[config.mk]
export PLATFORM = ihp-sg13g2
export DESIGN_NAME = dt_res_arbiter_flat
export DESIGN_NICKNAME = d
export VERILOG_FILES = /design/src/rtl/dt_pkg.sv /design/src/rtl/dt_res_arbiter_if.sv /design/src/rtl/dt_rr_pick.sv /design/src/rtl/dt_res_arbiter.sv /design/src/flat_wrapper.sv
export SDC_FILE = /design/constraint.sdc
export NUM_CORES = 1
export LEC_CHECK = 0
export BUFFER_PORTS_ARGS = -buffer_cell sg13g2_buf_2
export CAP_MARGIN = 15
export CORE_MARGIN = 25
export CORE_UTILIZATION = 40
export DETAILED_ROUTE_END_ITERATION = 10
export HOLD_SLACK_MARGIN = 0.06
export PLACE_DENSITY_LB_ADDON = 0.05
export SYNTH_ARGS = -nofsm -noshare
export SYNTH_HDL_FRONTEND = slang
export SYNTH_HIERARCHICAL = 1
export SYNTH_SLANG_ARGS = --single-unit
[constraint.sdc]
create_clock -name clk -period 2.9 [get_ports clk]
set_input_delay 0 -clock clk [delete_from_list [all_inputs] [get_ports clk]]
set_output_delay 0 -clock clk [all_outputs]
set_load 0.01 [all_outputs]
[src/rtl/dt_pkg.sv]
// Shared constants and the arbiter state type for the distance-transform result-RAM datapath.
package dt_pkg;
   localparam int IMG_W    = 128;
   localparam int AW       = 14;
   localparam int DW       = 8;
   localparam int NREQ     = 3;
   localparam int REQ_LOAD = 0;
   localparam int REQ_FWD  = 1;
   localparam int REQ_BWD  = 2;

   typedef enum logic [1:0] {ARB_IDLE, ARB_OPEN, ARB_LOCK} arb_state_e;
endpackage

[src/rtl/dt_res_arbiter_if.sv]
// Requester-side command / read-return bundle of the result-RAM arbiter.
interface dt_res_arbiter_if #(
   parameter int NREQ = dt_pkg::NREQ,
   parameter int AW   = dt_pkg::AW,
   parameter int DW   = dt_pkg::DW
);
   logic [NREQ-1:0]    req;
   logic [NREQ-1:0]    we;
   logic [NREQ-1:0]    lock;
   logic [NREQ*AW-1:0] addr;
   logic [NREQ*DW-1:0] wdata;
   logic [NREQ-1:0]    gnt;
   logic [NREQ-1:0]    rvalid;
   logic [DW-1:0]      rdata;

   modport master (output req, we, lock, addr, wdata, input gnt, rvalid, rdata);
   modport slave  (input req, we, lock, addr, wdata, output gnt, rvalid, rdata);
endinterface

[src/rtl/dt_rr_pick.sv]
// Rotating-priority picker: first requester after i_last (mod NREQ) wins, one-hot out.
module dt_rr_pick #(
   parameter int NREQ = 3,
   parameter int LW   = (NREQ > 1) ? $clog2(NREQ) : 1
) (
   input  logic [NREQ-1:0] i_req,
   input  logic [LW-1:0]   i_last,
   output logic [NREQ-1:0] o_win
);
   logic [LW-1:0] w_idx;

   // Walk from farthest to nearest so the nearest requester overwrites the rest.
   always_comb begin
      o_win = '0;
      w_idx = '0;
      for (int k = NREQ; k >= 1; k--) begin
         w_idx = LW'((int'(i_last) + k) % NREQ);
         if (i_req[w_idx]) o_win = NREQ'(1) << w_idx;
      end
   end
endmodule

[src/rtl/dt_res_arbiter.sv]
// Round-robin arbiter with lock for the single-port result RAM; 2-cycle read return.
// Optional DT_RES_ARB_STAT_EN adds per-requester saturating stall counters.
module dt_res_arbiter import dt_pkg::*; #(
   parameter int NREQ = dt_pkg::NREQ,
   parameter int AW   = dt_pkg::AW,
   parameter int DW   = dt_pkg::DW
) (
   input  logic                 clk,
   input  logic                 reset,
   dt_res_arbiter_if.slave      bus,
   output logic                 res_rd,
   output logic                 res_wr,
   output logic [AW-1:0]        res_addr,
   output logic [DW-1:0]        res_do,
   input  logic [DW-1:0]        res_di,
   output logic                 busy
`ifdef DT_RES_ARB_STAT_EN
   ,
   output logic [NREQ*16-1:0]   stall_cnt
`endif
);
   localparam int LW = (NREQ > 1) ? $clog2(NREQ) : 1;

   arb_state_e                r_state, w_state_nxt;
   logic [LW-1:0]             r_last, w_win_idx;
   logic [NREQ-1:0]           w_pick, w_gnt;
   logic                      w_any;
   logic                      r_rd, r_wr, r_busy;
   logic [AW-1:0]             r_addr;
   logic [DW-1:0]             r_do;
   logic [2:1][NREQ-1:0]      r_vld_pipe;

   dt_rr_pick #(.NREQ(NREQ), .LW(LW)) u_pick (
      .i_req  (bus.req),
      .i_last (r_last),
      .o_win  (w_pick)
   );

   // While locked only the owner (last winner) can be served; its req=0 releases.
   always_comb begin
      w_gnt = w_pick;
      if (r_state == ARB_LOCK)
         w_gnt = bus.req[r_last] ? (NREQ'(1) << r_last) : '0;
      w_any     = |w_gnt;
      w_win_idx = r_last;
      for (int k = 0; k < NREQ; k++)
         if (w_gnt[k]) w_win_idx = LW'(k);
      w_state_nxt = ARB_IDLE;
      if (w_any) w_state_nxt = bus.lock[w_win_idx] ? ARB_LOCK : ARB_OPEN;
   end

   always_ff @(posedge clk) begin
      if (reset) begin
         r_state    <= ARB_IDLE;
         r_last     <= LW'(NREQ - 1);
         r_rd       <= 1'b0;
         r_wr       <= 1'b0;
         r_busy     <= 1'b0;
         r_addr     <= '0;
         r_do       <= '0;
         r_vld_pipe <= '0;
      end else begin
         r_state    <= w_state_nxt;
         r_rd       <= w_any & ~bus.we[w_win_idx];
         r_wr       <= w_any &  bus.we[w_win_idx];
         r_busy     <= w_any | (w_state_nxt == ARB_LOCK);
         r_vld_pipe <= {r_vld_pipe[1], w_gnt & ~bus.we};
         if (w_any) begin
            r_last <= w_win_idx;
            r_addr <= bus.addr[w_win_idx*AW +: AW];
            r_do   <= bus.wdata[w_win_idx*DW +: DW];
         end
      end
   end

   assign bus.gnt    = w_gnt;
   assign bus.rvalid = r_vld_pipe[2];
   assign bus.rdata  = res_di;
   assign res_rd     = r_rd;
   assign res_wr     = r_wr;
   assign res_addr   = r_addr;
   assign res_do     = r_do;
   assign busy       = r_busy;

`ifdef DT_RES_ARB_STAT_EN
   logic [NREQ-1:0][15:0] r_stall;

   always_ff @(posedge clk) begin
      for (int i = 0; i < NREQ; i++) begin
         if (reset)
            r_stall[i] <= '0;
         else if (bus.req[i] && !w_gnt[i] && r_stall[i] != 16'hFFFF)
            r_stall[i] <= r_stall[i] + 16'd1;
      end
   end

   assign stall_cnt = r_stall;
`endif
endmodule

[src/flat_wrapper.sv]
// flat-port wrapper written by rule: the top's interface ports become plain ports
module dt_res_arbiter_flat import dt_pkg::*;
#(
   parameter int NREQ = dt_pkg::NREQ,
   parameter int AW   = dt_pkg::AW,
   parameter int DW   = dt_pkg::DW
)
  (clk, reset, res_rd, res_wr, res_addr, res_do, res_di, busy, bus_req, bus_we, bus_lock, bus_addr, bus_wdata, bus_gnt, bus_rvalid, bus_rdata);
  dt_res_arbiter_if #(.NREQ(NREQ), .AW(AW), .DW(DW)) bus_i ();
  input  logic clk;
  input  logic reset;
  output logic res_rd;
  output logic res_wr;
  output logic [AW-1:0] res_addr;
  output logic [DW-1:0] res_do;
  input  logic [DW-1:0] res_di;
  output logic busy;
  input wire logic [$bits(bus_i.req)-1:0] bus_req;
  input wire logic [$bits(bus_i.we)-1:0] bus_we;
  input wire logic [$bits(bus_i.lock)-1:0] bus_lock;
  input wire logic [$bits(bus_i.addr)-1:0] bus_addr;
  input wire logic [$bits(bus_i.wdata)-1:0] bus_wdata;
  output wire logic [$bits(bus_i.gnt)-1:0] bus_gnt;
  output wire logic [$bits(bus_i.rvalid)-1:0] bus_rvalid;
  output wire logic [$bits(bus_i.rdata)-1:0] bus_rdata;
  assign bus_i.req = bus_req;
  assign bus_i.we = bus_we;
  assign bus_i.lock = bus_lock;
  assign bus_i.addr = bus_addr;
  assign bus_i.wdata = bus_wdata;
  assign bus_gnt = bus_i.gnt;
  assign bus_rvalid = bus_i.rvalid;
  assign bus_rdata = bus_i.rdata;
  dt_res_arbiter #(.NREQ(NREQ), .AW(AW), .DW(DW)) u_core (.clk(clk), .reset(reset), .bus(bus_i), .res_rd(res_rd), .res_wr(res_wr), .res_addr(res_addr), .res_do(res_do), .res_di(res_di), .busy(busy));
endmodule
## Word-level counts from Yosys, hierarchy flattened

Index checks and enable logic that the tools add are counted.

- Word-level logic and storage cells: 58
- Input port bits: 85
- Output and inout port bits: 39
- Bits in registers: 35

- $mul: 1
- Eq/ne operators: 2
- Mux-type cells: 22
- Reduce and logical (&&, ||, !) cells: 1
- Shift operators: 6
- Add/subtract/negate cells: 3
- Div/mod/pow operators: 3
- Bitwise logic cells: 6
- Magnitude comparators: 5

Operator list:

| cell | number |
|---|---|
| remainder unit 32 x 3 -> 32 bit, second input constant | 3 |
| variable part select 42 x 7 -> 14 bit | 1 |
| variable part select 24 x 6 -> 8 bit | 1 |
| < comparator 2 x 3 -> 1 bit, second input constant | 5 |
| 2-to-1 mux 3 bit | 5 |
| binary-select mux 1 bit (select 2 bit) | 6 |
| << shifter 1 x 2 -> 3 bit, first input constant | 4 |
| 2-to-1 mux 2 bit | 5 |
| adder 2 x 2 -> 3 bit, second input constant | 2 |
| 2-to-1 mux 1 bit | 6 |
| multiplier 2 x 3 -> 5 bit, second input constant | 1 |
| == test 2 bit, second input constant | 2 |
| adder 2 x 1 -> 3 bit, second input constant | 1 |
| AND 3 bit | 1 |
| inverter 3 bit | 1 |
| OR reduction 3 bit | 1 |
| AND 1 bit | 2 |
| inverter 1 bit | 1 |
| OR 1 bit | 1 |

## Depth between registers and ports, before layout

Gate-level depths: netlist (run 1).

- Word-level depth: 17
- Gate-level depth with buffers: 10
- Mapped depth without buffers: 9

## Modules after synthesis

The synthesis (run 1) kept the hierarchy.

By module, submodules not included:

| module | area an instance (um^2) | instances | cells an instance | sequential area each (um^2) |
|---|---|---|---|---|
| dt_res_arbiter | 4040.7 | 1 | 286 | 1714.6 |
| dt_rr_pick | 110.7 | 1 | 13 | 0.0 |

## Worst setup path before layout (run 1)

OpenSTA, ideal clock, no wires.

- Kind: flip-flop to flip-flop
- From: register u_core.r_last[0]
- To: register u_core.r_addr[12] (netlist: u_core/res_addr[12])
- Path buffers: 2
- Library setup time: 0.119 ns
- Arrival: 1.265 ns
- Cell stages (with the launch flop): 10
- Required time: 2.781 ns
- Slack: 1.516 ns
- Period minus slack after synthesis: 1.384 ns
- Path through: dfrbpq_1 > nor2b_1 > a221oi_1 > or2_1 > nand2_1 > a221oi_1 > buf_2 > buf_8 > o21ai_1 > nand3_1

- Elaborated cells on any way between the ends: 29
- Those cells by class: add/sub: 3; mul: 1; div: 3; shift: 5; mux: 16; reduce/logical: 1

RTL lines:

| element | line | text |
|---|---|---|
| start, declared | dt_res_arbiter.sv:25 | `logic [LW-1:0] r_last, w_win_idx;` |
| start signal, assigned | dt_res_arbiter.sv:55 | `r_last <= LW'(NREQ - 1);` |
| start signal, assigned | dt_res_arbiter.sv:69 | `r_last <= w_win_idx;` |
| adder 2 x 2 -> 3 bit | dt_rr_pick.sv:17 | `w_idx = LW'((int'(i_last) + k) % NREQ);` |
| remainder unit 32 x 3 -> 32 bit | dt_rr_pick.sv:17 |  |
| binary-select mux 1 bit (select 2 bit) | dt_rr_pick.sv:18 | `if (i_req[w_idx]) o_win = NREQ'(1) << w_idx;` |
| 2-to-1 mux 1 bit (implied by the code) | dt_rr_pick.sv:18 |  |
| 2-to-1 mux 3 bit (2 in a row) | dt_rr_pick.sv:18 |  |
| 2-to-1 mux 3 bit (*) | dt_rr_pick.sv:18 |  |
| named net u_core.w_pick[1] | dt_res_arbiter.sv:26 | `logic [NREQ-1:0] w_pick, w_gnt;` |
| 2-to-1 mux 3 bit (*) | dt_res_arbiter.sv:42 | `if (r_state == ARB_LOCK)` |
| 2-to-1 mux 2 bit (2 in a row) | dt_res_arbiter.sv:47 | `if (w_gnt[k]) w_win_idx = LW'(k);` |
| multiplier 2 x 3 -> 5 bit | dt_res_arbiter.sv:70 | `r_addr <= bus.addr[w_win_idx*AW +: AW];` |
| variable part select 42 x 7 -> 14 bit | dt_res_arbiter.sv:70 |  |
| end signal, assigned | dt_res_arbiter.sv:70 |  |
| end, declared | dt_res_arbiter.sv:29 | `logic [AW-1:0] r_addr;` |

The timed path passes the listed nets; every way through them passes the cells marked *. The select of a mux whose other input is x is not followed.
A chain may end at the register's enable or synchronous reset.

## Final worst setup path (run 1)

- From: register u_core.r_last[1]
- To: register u_core.r_addr[3] (netlist: u_core/res_addr[3])

- Longest elaborated chain between the ends: 13
- Elaborated cells on any way between the ends: 29
- Those cells by class: add/sub: 3; mul: 1; div: 3; shift: 5; mux: 16; reduce/logical: 1

Ends and longest elaborated chain:

| element | line |
|---|---|
| adder 2 x 2 -> 3 bit | dt_rr_pick.sv:17 |
| remainder unit 32 x 3 -> 32 bit | dt_rr_pick.sv:17 |
| binary-select mux 1 bit (select 2 bit) | dt_rr_pick.sv:18 |
| 2-to-1 mux 1 bit (implied by the code) | dt_rr_pick.sv:18 |
| 2-to-1 mux 3 bit (2 in a row) | dt_rr_pick.sv:18 |
| 2-to-1 mux 3 bit (*) | dt_rr_pick.sv:18 |
| named net u_core.w_pick[0] | dt_res_arbiter.sv:26 |
| 2-to-1 mux 3 bit (*) | dt_res_arbiter.sv:42 |
| 2-to-1 mux 2 bit (3 in a row) | dt_res_arbiter.sv:47 |
| multiplier 2 x 3 -> 5 bit | dt_res_arbiter.sv:70 |
| variable part select 42 x 7 -> 14 bit | dt_res_arbiter.sv:70 |

Marked as above.

==> results of run 1 <==
[metrics by stage]
stage	std cells	area [µm²]	setup slack, ns	util
finish	509	6340	0.551	0.637
global route	509	6340	0.322	0.637
CTS	508	6320	0.588	0.635
detailed placement	436	5220	0.970	0.524
global placement	436	5220	1.06	0.524
floorplan	333	4400	1.52	-
[worst max-delay path: cells and delay by family (launching register included)]
kind	cells	cell delay, ns
buf+inv	6	1.10
compound gates	5	0.73
flops	1	0.20
simple gates	2	0.20
[path summary, 6_finish.rpt]
kind                                   startpoint                               to  slack, ns  cells past startpoint
setup reg to reg    u_core/r_last[1]$_SDFFE_PP1P_  u_core/res_addr[3]$_SDFFE_PP0P_       0.55                     13
hold reg to reg   u_core/r_vld_pipe[2]$_SDFF_PP0_  u_core/bus.rvalid[2]$_SDFF_PP0_       0.26                      1
setup / recovery    u_core/r_last[1]$_SDFFE_PP1P_  u_core/res_addr[3]$_SDFFE_PP0P_       0.55                     13
hold / removal                         bus_req[1]  u_core/r_vld_pipe[1]$_SDFF_PP0_        0.1                      4
[synth_stat cells, drive strengths merged]
cell type,n,area share
dfrbpq,35,0.41
and4,1,0.0035
tiehi,1,0.0017
nand2b,2,0.0044
a221oi,6,0.021
and2,6,0.013
nor2b,5,0.012
nand2,32,0.056
a21oi,27,0.060
nor3,1,0.0022
and3,25,0.076
nand3b,3,0.0092
a21o,1,0.0031
o21ai,30,0.066
buf,33,0.087
nand3,47,0.10
or2,2,0.0044
mux2,2,0.0092
nor2,7,0.012
inv,33,0.043
[layout make-up]
type                            count  area (µm²)  area share
Multi-Input combinational cell    197        1890       0.298
Clock inverter                      5        27.2     0.00429
Tie cell                           35         254      0.0401
Clock buffer                        9         131      0.0206
Inverter                           33         180      0.0283
Sequential cell                    35        1710       0.270
Timing Repair Buffer              195        2140       0.338
[layer usage]
| metal | vias to the layer above | track usage | wire length (µm) |
|---|---|---|---|
| Metal5 | - | 0 | 0 |
| Metal4 | 0 | 0.00174 | 490 |
| Metal3 | 76 | 0.118 | 5590 |
| Metal2 | 1119 | 0.179 | 6460 |
| Metal1 | 1411 | - | - |
[report_power, final]
group | internal [W] | total (W) | switching, W
combinational | 0.000318 | 0.000607 | 0.000289
sequential | 0.000810 | 0.000847 | 0.0000363
clock | 0.000119 | 0.000238 | 0.000119
total | 0.00125 | 0.00169 | 0.000444
[flip-flops by register name (all words and copies together) (netlist names)]
register and flops:
u_core/bus.rvalid 3, u_core/busy 1, u_core/r_last 2, u_core/r_state 2, u_core/r_vld_pipe 3, u_core/res_addr 14
u_core/res_do 8, u_core/res_rd 1, u_core/res_wr 1
[timing repair]
| item | in CTS | in global routing |
|---|---|---|
| setup buffers | 0 | 0 |
| resized for setup | 0 | 0 |
| setup endpoints to repair | 0 | 0 |
| endpoints found under the hold margin | 40 | 1 |
| hold buffers | 58 | 1 |
[kinds of logic after synthesis]
| logic type | after synthesis |
|---|---|
| other | 1 |
| buffers and inverters | 66 |
| AO/OA/AOI/OAI | 64 |
| flip-flops | 35 |
| AND/OR/NAND/NOR | 131 |
| multiplexers | 2 |
==> impl_results.md, run 1 <==
* Run status: completed
* Clock Path Buffers at 2
* Post-Synthesis Cells at around 300
* Data arrival, critical path at ~2.5 ns
* Global route overflow at 0
* GPL Wtd Cong at about 0.54
* Crit-path cells: buf_1 > nor2b_1 > o21ai_1 > a21oi_1 > inv_1 > o21ai_1 > buf_1 > buf_1 > buf_1 > a21oi_1 > o21ai_1 > nand3_1 > dlygate4sd3_1
* Slew HR at 0.828
* Final setup fails at 0
* Final-report max-slew violation count at 0
* Pre-antenna DRT Iters at 4
* Simple-gate portion of the synthesized area at 0.296
* Max-fanout violation count at 0
* Pin slew with the least headroom to its limit at between 0.4 and 0.5 ns
* Area growth syn-to-layout at 52.7%
* TritonCTS clock tree: built
* Vias in the first global route at between 2000 and 3000
* Clock skew at approximately 0.0046 ns
* Cell area after synthesis at 4150 µm²
* DRT antenna net count at 0
* Final Critical Period at 2.35 ns
* Core area at between 9000 and 10000 µm²
* Max Fclk at 426 MHz
* CTS root buf: buf_4
* Worst Path Required at ~3.0 ns
* Largest family of logic cells by synthesized area: simple AND/OR/NAND/NOR gates
* Slowest stage cell, crit path: dlygate4sd3_1
* Overall power at 0.00169 W
* Leakage at between 200 and 300 nW
* Syn Area/Cell at 13.9 µm²
* Layout cell share with drive strength beyond 1 at 0.234
* Worst-path fanout max at 8
* Die outline height at around 150 µm
* Synth warn at 5
* Cell mode on critical path: buf_1
* Min-Delay Path Class: input port to flop
* Max Cap Violations at 0
* Compound-Gate Fraction of Synth Area at 0.150
* Final Hold Fails at 0
* First-pass GRT wire length at around 19000 µm
* Kind of end point of the critical path: flop
* Post-synthesis xor/xnor area fraction at 0
* Largest net degree at the start of global routing at 9
* Critical path start-end classification: flop to flop
* N_taps at 0
* Antenna Cells at 0
* Die area at 23100 µm²
* Yosys cell types at 26
* Startpoint types: flop
* Row count at 26
* Initial antenna violation count at 0
* DR vias at around 2600
* RSZ-0062 raised after global routing: false
* Nets@finish at between 500 and 600
* DR iter-0 viols at 163
* Most frequent cells in the layout: buf_2 (107), dlygate4sd3_1 (59), nand3_1 (47)
* Initial Util at 0.417
* CTS buffer count at 9
* Clock sinks at 35
* H-tree Lvls at 3
* Clock slew at reported path FFs at ~0.04 ns
* Routed WL per cell at 24.6 µm
* DRC viols at 0
* I/O Buffers at 107
* Seq cells post-synth at 35
* Post-synthesis mux area share at 0.00918
* Boundary Pins at 124
* Post-Route WL at between 10000 and 15000 µm
* Cell Pwr Density at roughly 270 nW/µm²
* # fillers at 554
* Worst-Skew Late Latency at roughly 0.22 ns
* Commonest non-fill, non-tap cell in the layout: buf_2
* Register area share after synthesis at 0.413
* DIE WIDTH at about 150 µm
* VDD IR-drop max at around 3.2 mV
* DP HPWL at 9500 µm
* Slowest cell delay on critical path at 0.39 ns
* Worst Hold Slack at about 0.095 ns
* Overall routing resource usage at 0.0728
* DR vias/cell at a little over 5
* Fin crit share at 0.810
* Setup TNS at 0 ns
No activity file was read; power rests on OpenSTA's default activity.
==> run 2, diff against run 1 <==
clock period = 2.3 ns   (was 2.9 ns; I/O delays follow)
==> run 2 against run 1 <==
Against the previous run:
- largest cell class unchanged
- utilization shrank 0.16 points
- clock-buffer cell count is the same
- non-clock buffer count grew 1
- global-route usage shrank 0.18 points
- combinational power grew 23%
- flip-flop and latch count is the same
- sequential share of layout area grew 0.070 points
- first-iteration DRC count grew 34%
- hold slack lost 0.020 ns
- via count grew 1.5%
==> impl_results.md, run 2 (synthesized netlist as in run 1, its figures left out) <==
* DR vias/cell at 5.19
* Critical path start-end classification: flop to flop
* Max Cap Violations at 0
* CTS root buf: buf_4
* Vias in the first global route at between 2000 and 3000
* Antenna Cells at 0
* I/O Buffers at ~110
* Max reg flops at 14
* GPL Wtd Cong at ~0.56
* Commonest non-fill, non-tap cell in the layout: buf_2
* Area growth syn-to-layout at 52.3%
* DR iter-0 viols at ~220
* DR WL Metal4 at 404 µm
* First-pass GRT wire length at about 18000 µm
* Clock sinks at 35
* Setup TNS at 0 ns
* DIE WIDTH at between 150 and 200 µm
* Startpoint types: flop
* Die outline height at roughly 150 µm
* Routed WL per cell at around 24 µm
* Pre-antenna DRT Iters at 4
* Cell Area, Placed at ~5200 µm²
* Clock Path Buffers at 2
* Final Critical Period at approximately 2.1 ns
* Nets@finish at just under 600
* Pin slew with the least headroom to its limit at 0.238 ns
* Leakage at approximately 260 nW
* Core area at approximately 10000 µm²
* Data arrival, critical path at roughly 2.2 ns
* Most frequent cells in the layout: buf_2 (109), dlygate4sd3_1 (56), nand3_1 (47)
* Boundary Pins at 124
* Slew HR at 0.905
* Final-report max-slew violation count at 0
* Cell Pwr Density at around 330 nW/µm²
* Min-Delay Path Class: input port to flop
* Worst Path Required at 2.41 ns
* Fin crit share at 0.924
* Final Hold Fails at 0
* CTS buffer count at 9
* H-tree Lvls at 3
* TritonCTS clock tree: built
* Max Fclk at about 470 MHz
* Worst-path fanout max at 8
* Overall power at between 0.002 and 0.0025 W
* Kind of end point of the critical path: flop
* N_taps at 0
* DP HPWL at 9330 µm
* Clock skew at slightly above 0.007 ns
* Die area at about 23000 µm²
* Layout cell share with drive strength beyond 1 at 0.237
* Metal3 routed wirelength at approximately 5700 µm
* PostCTS Resize Cnt at 0
* Initial antenna violation count at 0
* Final setup fails at 0
* Final Cell Area at about 6300 µm²
* Pre-CTS WS at around 0.59 ns
* Worst-Skew Late Latency at ~0.22 ns
* Metal2 Wirelength at between 6000 and 7000 µm
* Run status: completed
* VDD IR-drop max at between 6 and 7 mV
* Overall routing resource usage at 0.0710
* Initial Util at 0.417
* DRT antenna net count at 0
* Global route overflow at 0
* Post-Route WL at between 10000 and 15000 µm
* DR vias at about 2600
* DRC viols at 0
* Post-route setup slack at 0.174 ns
* Largest net degree at the start of global routing at 9
* Max-fanout violation count at 0
* Clock slew at reported path FFs at 0.05 ns
* RSZ-0062 raised after global routing: false
* Row count at 26
-- run 2: path summary, 6_finish.rpt --
kind / slack [ns] / from / depth (start not counted) / endpoint
max: 0.17 / u_core/r_last[0]$_SDFFE_PP0P_ / 12 / u_core/res_addr[6]$_SDFFE_PP0P_
min: 0.08 / bus_addr[14] / 5 / u_core/res_addr[0]$_SDFFE_PP0P_
max reg2reg: 0.17 / u_core/r_last[0]$_SDFFE_PP0P_ / 12 / u_core/res_addr[6]$_SDFFE_PP0P_
min reg2reg: 0.26 / u_core/r_vld_pipe[0]$_SDFF_PP0_ / 1 / u_core/bus.rvalid[0]$_SDFF_PP0_
-- run 2: metal layers --
metal	vias up	share of wire	track usage
Metal1	1413	-	-
Metal2	1149	0.50	0.168
Metal3	75	0.46	0.119
Metal4	8	0.033	0.00174
Metal5	-	0.0040	0
-- run 2: power by group --
group,switching (W),total [W],internal [W]
Clock,0.000148,0.000298,0.000150
Combinational,0.000359,0.000748,0.000389
Sequential,0.0000459,0.00107,0.00102
Total,0.000553,0.00211,0.00156
-- run 2: critical path: stages, from the launching register on --
cell	delay (ns)
dfrbpq_1	0.23
nor2b_1	0.15
o21ai_1	0.07
a21oi_1	0.14
inv_1	0.06
o21ai_1	0.20
buf_1	0.18
buf_1	0.11
buf_1	0.16
a21oi_1	0.10
o21ai_1	0.11
nand3_1	0.10
dlygate4sd3_1	0.40
-- run 2: area by class of cell --
type	count	area, µm²
clock buffers	9	131
inverters	33	180
multi-input cells	197	1890
clock inverters	5	27.2
repair buffers	196	2130
fillers	571	3630
tie cells	35	254
flip-flops and latches	35	1710
-- run 2: metrics by stage --
step / utilization / hold WS, ns / std cells
finish: 0.635 / 0.0754 / 510
global route: 0.635 / 0.0671 / 510
CTS: 0.632 / 0.0604 / 507
detailed placement: 0.526 / 0.0000401 / 438
global placement: 0.526 / 0.0000401 / 438
floorplan: - / 0.0528 / 333
-- run 2: timing repair --
action	CTS	global route
setup endpoints to repair	0	4
hold buffers	55	1
endpoints found under the hold margin	40	1
setup buffers	0	2
==> run 3, diff against run 2 <==
ABC_AREA = 1   (was default)
==> run 3 against run 2 <==
Against the previous run:
- maximum frequency grew 1.8%
- worst setup slack gained 0.039 ns
- routed wire length decreased by 0.57%
- clock skew barely moved
- clock-buffer cell count unchanged
- sequential share of layout area down 0.19 points
- synthesized cell count is 12% higher
- first-iteration DRC count fell by 36%
- global-route usage about the same
- highest routed layer is now Metal4
==> impl_results.md, run 3 <==
* Slowest cell delay on critical path at roughly 0.38 ns
* Commonest non-fill, non-tap cell in the layout: buf_2
* Critical path start-end classification: flop to flop
* I/O Buffers at ~110
* Core area at 9950 µm²
* Cell mode on critical path: buf_1
* Pre-antenna DRT Iters at 4
* Post-Route WL at 12300 µm
* Max Fclk at about 480 MHz
* Leakage at ~260 nW
* Data arrival, critical path at approximately 2.2 ns
* Area contributors post-synth: dfrbpq_1 (41%), nand2_1 (17%), nand3_1 (11%)
* Most frequent cell after synthesis: nand2_1
* Routed WL per cell at roughly 23 µm
* Max-fanout violation count at 0
* Worst-path fanout max at 8
* Row count at 26
* Reg2Reg Depth at 17
* Slowest stage cell, crit path: dlygate4sd3_1
* Cell Pwr Density at ~500 nW/µm²
* Hold depth at 5
* Fin crit share at 0.908
* Overall power at 0.00328 W
* Post-synth top flop: dfrbpq_1
* First-pass GRT wire length at about 18000 µm
* Setup TNS at 0 ns
* Clock sinks at 35
* GRT Metal2 Usage at 0.179
* Final setup fails at 0
* Seq cells post-synth at 35
* CTS buffer count at 9
* Largest net degree at the start of global routing at 9
* Metal3 usage at 0.112
* Area growth syn-to-layout at 53.6%
* DR iter-0 viols at 140
* DRC viols at 0
* Critical path's top delay family: buffers and inverters
* N_taps at 0
* Nets@finish at about 630
* Critical Path Stages at 17
* Syn Area/Cell at 12.3 µm²
* Run status: completed
* Initial Util at 0.417
* RSZ-0062 raised after global routing: false
* Most frequent cells in the layout: buf_2 (109), nand2_1 (95), dlygate4sd3_1 (51), nand3_1 (51), inv_1 (38)
* Global route overflow at 0
* DP HPWL at a little over 9000 µm
* Final Hold Fails at 0
* Synth warn at 5
* TritonCTS clock tree: built
* Layout cell share with drive strength beyond 1 at 0.244
* Most frequent cells after synthesis: nand2_1 (95), nand3_1 (51), dfrbpq_1 (35)
* Die outline height at between 150 and 200 µm
* Vias in the first global route at about 2700
* Synth area leader: dfrbpq_1
* DIE WIDTH at around 150 µm
* Worst-Skew Late Latency at 0.23 ns
* Clock slew at reported path FFs at roughly 0.040 ns
* Finished Layout Cells at approximately 540
* Boundary Pins at ~120
* Max Cap Violations at 0
* GR peak layer: Metal2
* Overall routing resource usage at 0.0707
* Crit-path cells: nor2_2 > nor3_2 > inv_1 > nand2_2 > nor2_1 > a21oi_2 > inv_1 > o21ai_1 > buf_1 > buf_1 > buf_1 > nand2b_1 > nand3_1 > nand2_1 > nand3_1 > dlygate4sd3_1 > nand2_1
* Die area at roughly 23000 µm²
* Slew HR at 0.880
* Register area share after synthesis at 0.414
* Final-report max-slew violation count at 0
* Yosys cell types at 22
* Max reg flops at 14
* DR vias at between 2000 and 3000
* Final Critical Period at 2.09 ns
* Antenna Cells at 0
* Cell Area, Placed at around 5300 µm²
* Clock Path Buffers at 2
* H-tree Lvls at 3
* Initial antenna violation count at 0
* Dpl cells at ~470
* # fillers at 560
* Worst Path Required at about 2.4 ns
* Pin slew with the least headroom to its limit at roughly 0.3 ns
* Worst Hold Slack at ~0.075 ns
* Cell area after synthesis at 4150 µm²
* Startpoint types: flop
* PostCTS Resize Cnt at 0
* VDD IR-drop max at 4.28 mV
* DRT antenna net count at 0
* Top cell type's share of synthesized area at 0.414
* Metal4 GRT Util at 0
* GPL Wtd Cong at 0.537
* DR vias/cell at roughly 5
* Final Cell Area at about 6400 µm²
* Critical path buffer and inverter count at 6
* Post-Synthesis Cells at between 300 and 400
* Kind of end point of the critical path: flop
* CTS root buf: buf_4
* Clock skew at 0.00675 ns
* Min-Delay Path Class: input port to flop
-- run 3: cell count changes in the layout (fill, tap and decap cells not counted), moves of 6 or more --
cell	before	now
nor2_1	7	14
nand2_1	32	95
nand2b_1	2	24
nand4_1	0	21
a21oi_1	26	5
o21ai_1	30	5
and3_1	25	0
and2_1	6	0
a221oi_1	6	0
-- run 3: metrics by stage --
step	util	setup slack, ns
final	0.640	0.212
after global routing	0.640	0.00386
after CTS	0.635	0.0914
after detailed placement	0.536	0.471
after global placement	0.536	0.526
after floorplan	-	0.976
-- run 3: power breakdown --
group	total [W]	switching, W	internal [W]
Sequential	0.00119	0.0000709	0.00112
Combinational	0.00179	0.00100	0.000782
Clock	0.000301	0.000151	0.000150
-- run 3: cells by family after synthesis --
group | share of synthesized area
buffers and inverters | 0.110
flip-flops | 0.414
AND/OR/NAND/NOR | 0.446
AO/OA/AOI/OAI | 0.0289
other | 0.00175
-- run 3: repair_timing --
action | in CTS | in global routing
hold endpoints to repair | 40 | 0
setup endpoints to repair | 0 | 12
hold buffers | 51 | 0
setup buffers | 0 | 5
-- run 3: path summary, 6_finish.rpt --
| kind | startpoint | end | slack [ns] |
|---|---|---|---|
| hold reg to reg | u_core/r_vld_pipe[2]$_SDFF_PP0_ | u_core/bus.rvalid[2]$_SDFF_PP0_ | 0.26 |
| hold / removal | bus_addr[1] | u_core/res_addr[1]$_SDFFE_PP0P_ | 0.07 |
| setup / recovery | u_core/r_last[0]$_SDFFE_PP0P_ | u_core/res_addr[13]$_SDFFE_PP0P_ | 0.21 |
| setup reg to reg | u_core/r_last[0]$_SDFFE_PP0P_ | u_core/res_addr[13]$_SDFFE_PP0P_ | 0.21 |
-- run 3: tightest hold or removal path, delay by kind of cell --
| kind | cells | cell delay, ns |
|---|---|---|
| simple gates | 3 | 0.16 |
| buf+inv | 2 | 0.08 |
-- run 3: layout make-up --
cell class	count	area [µm²]	share of cell area
clock inverter	5	27.2	0.00427
timing repair buffer	191	2050	0.323
sequential	35	1710	0.269
inverter	38	220	0.0345
multi-input combinational	231	1970	0.309
clock buffer	9	131	0.0205
tie	35	254	0.0399
-- run 3: routing by layer --
metal	up-vias	part of all wire	routed length (µm)
Metal2	1146	0.55	6730
Metal5	-	0	0
Metal3	36	0.44	5420
Metal4	0	0.013	157
Metal1	1468	-	-
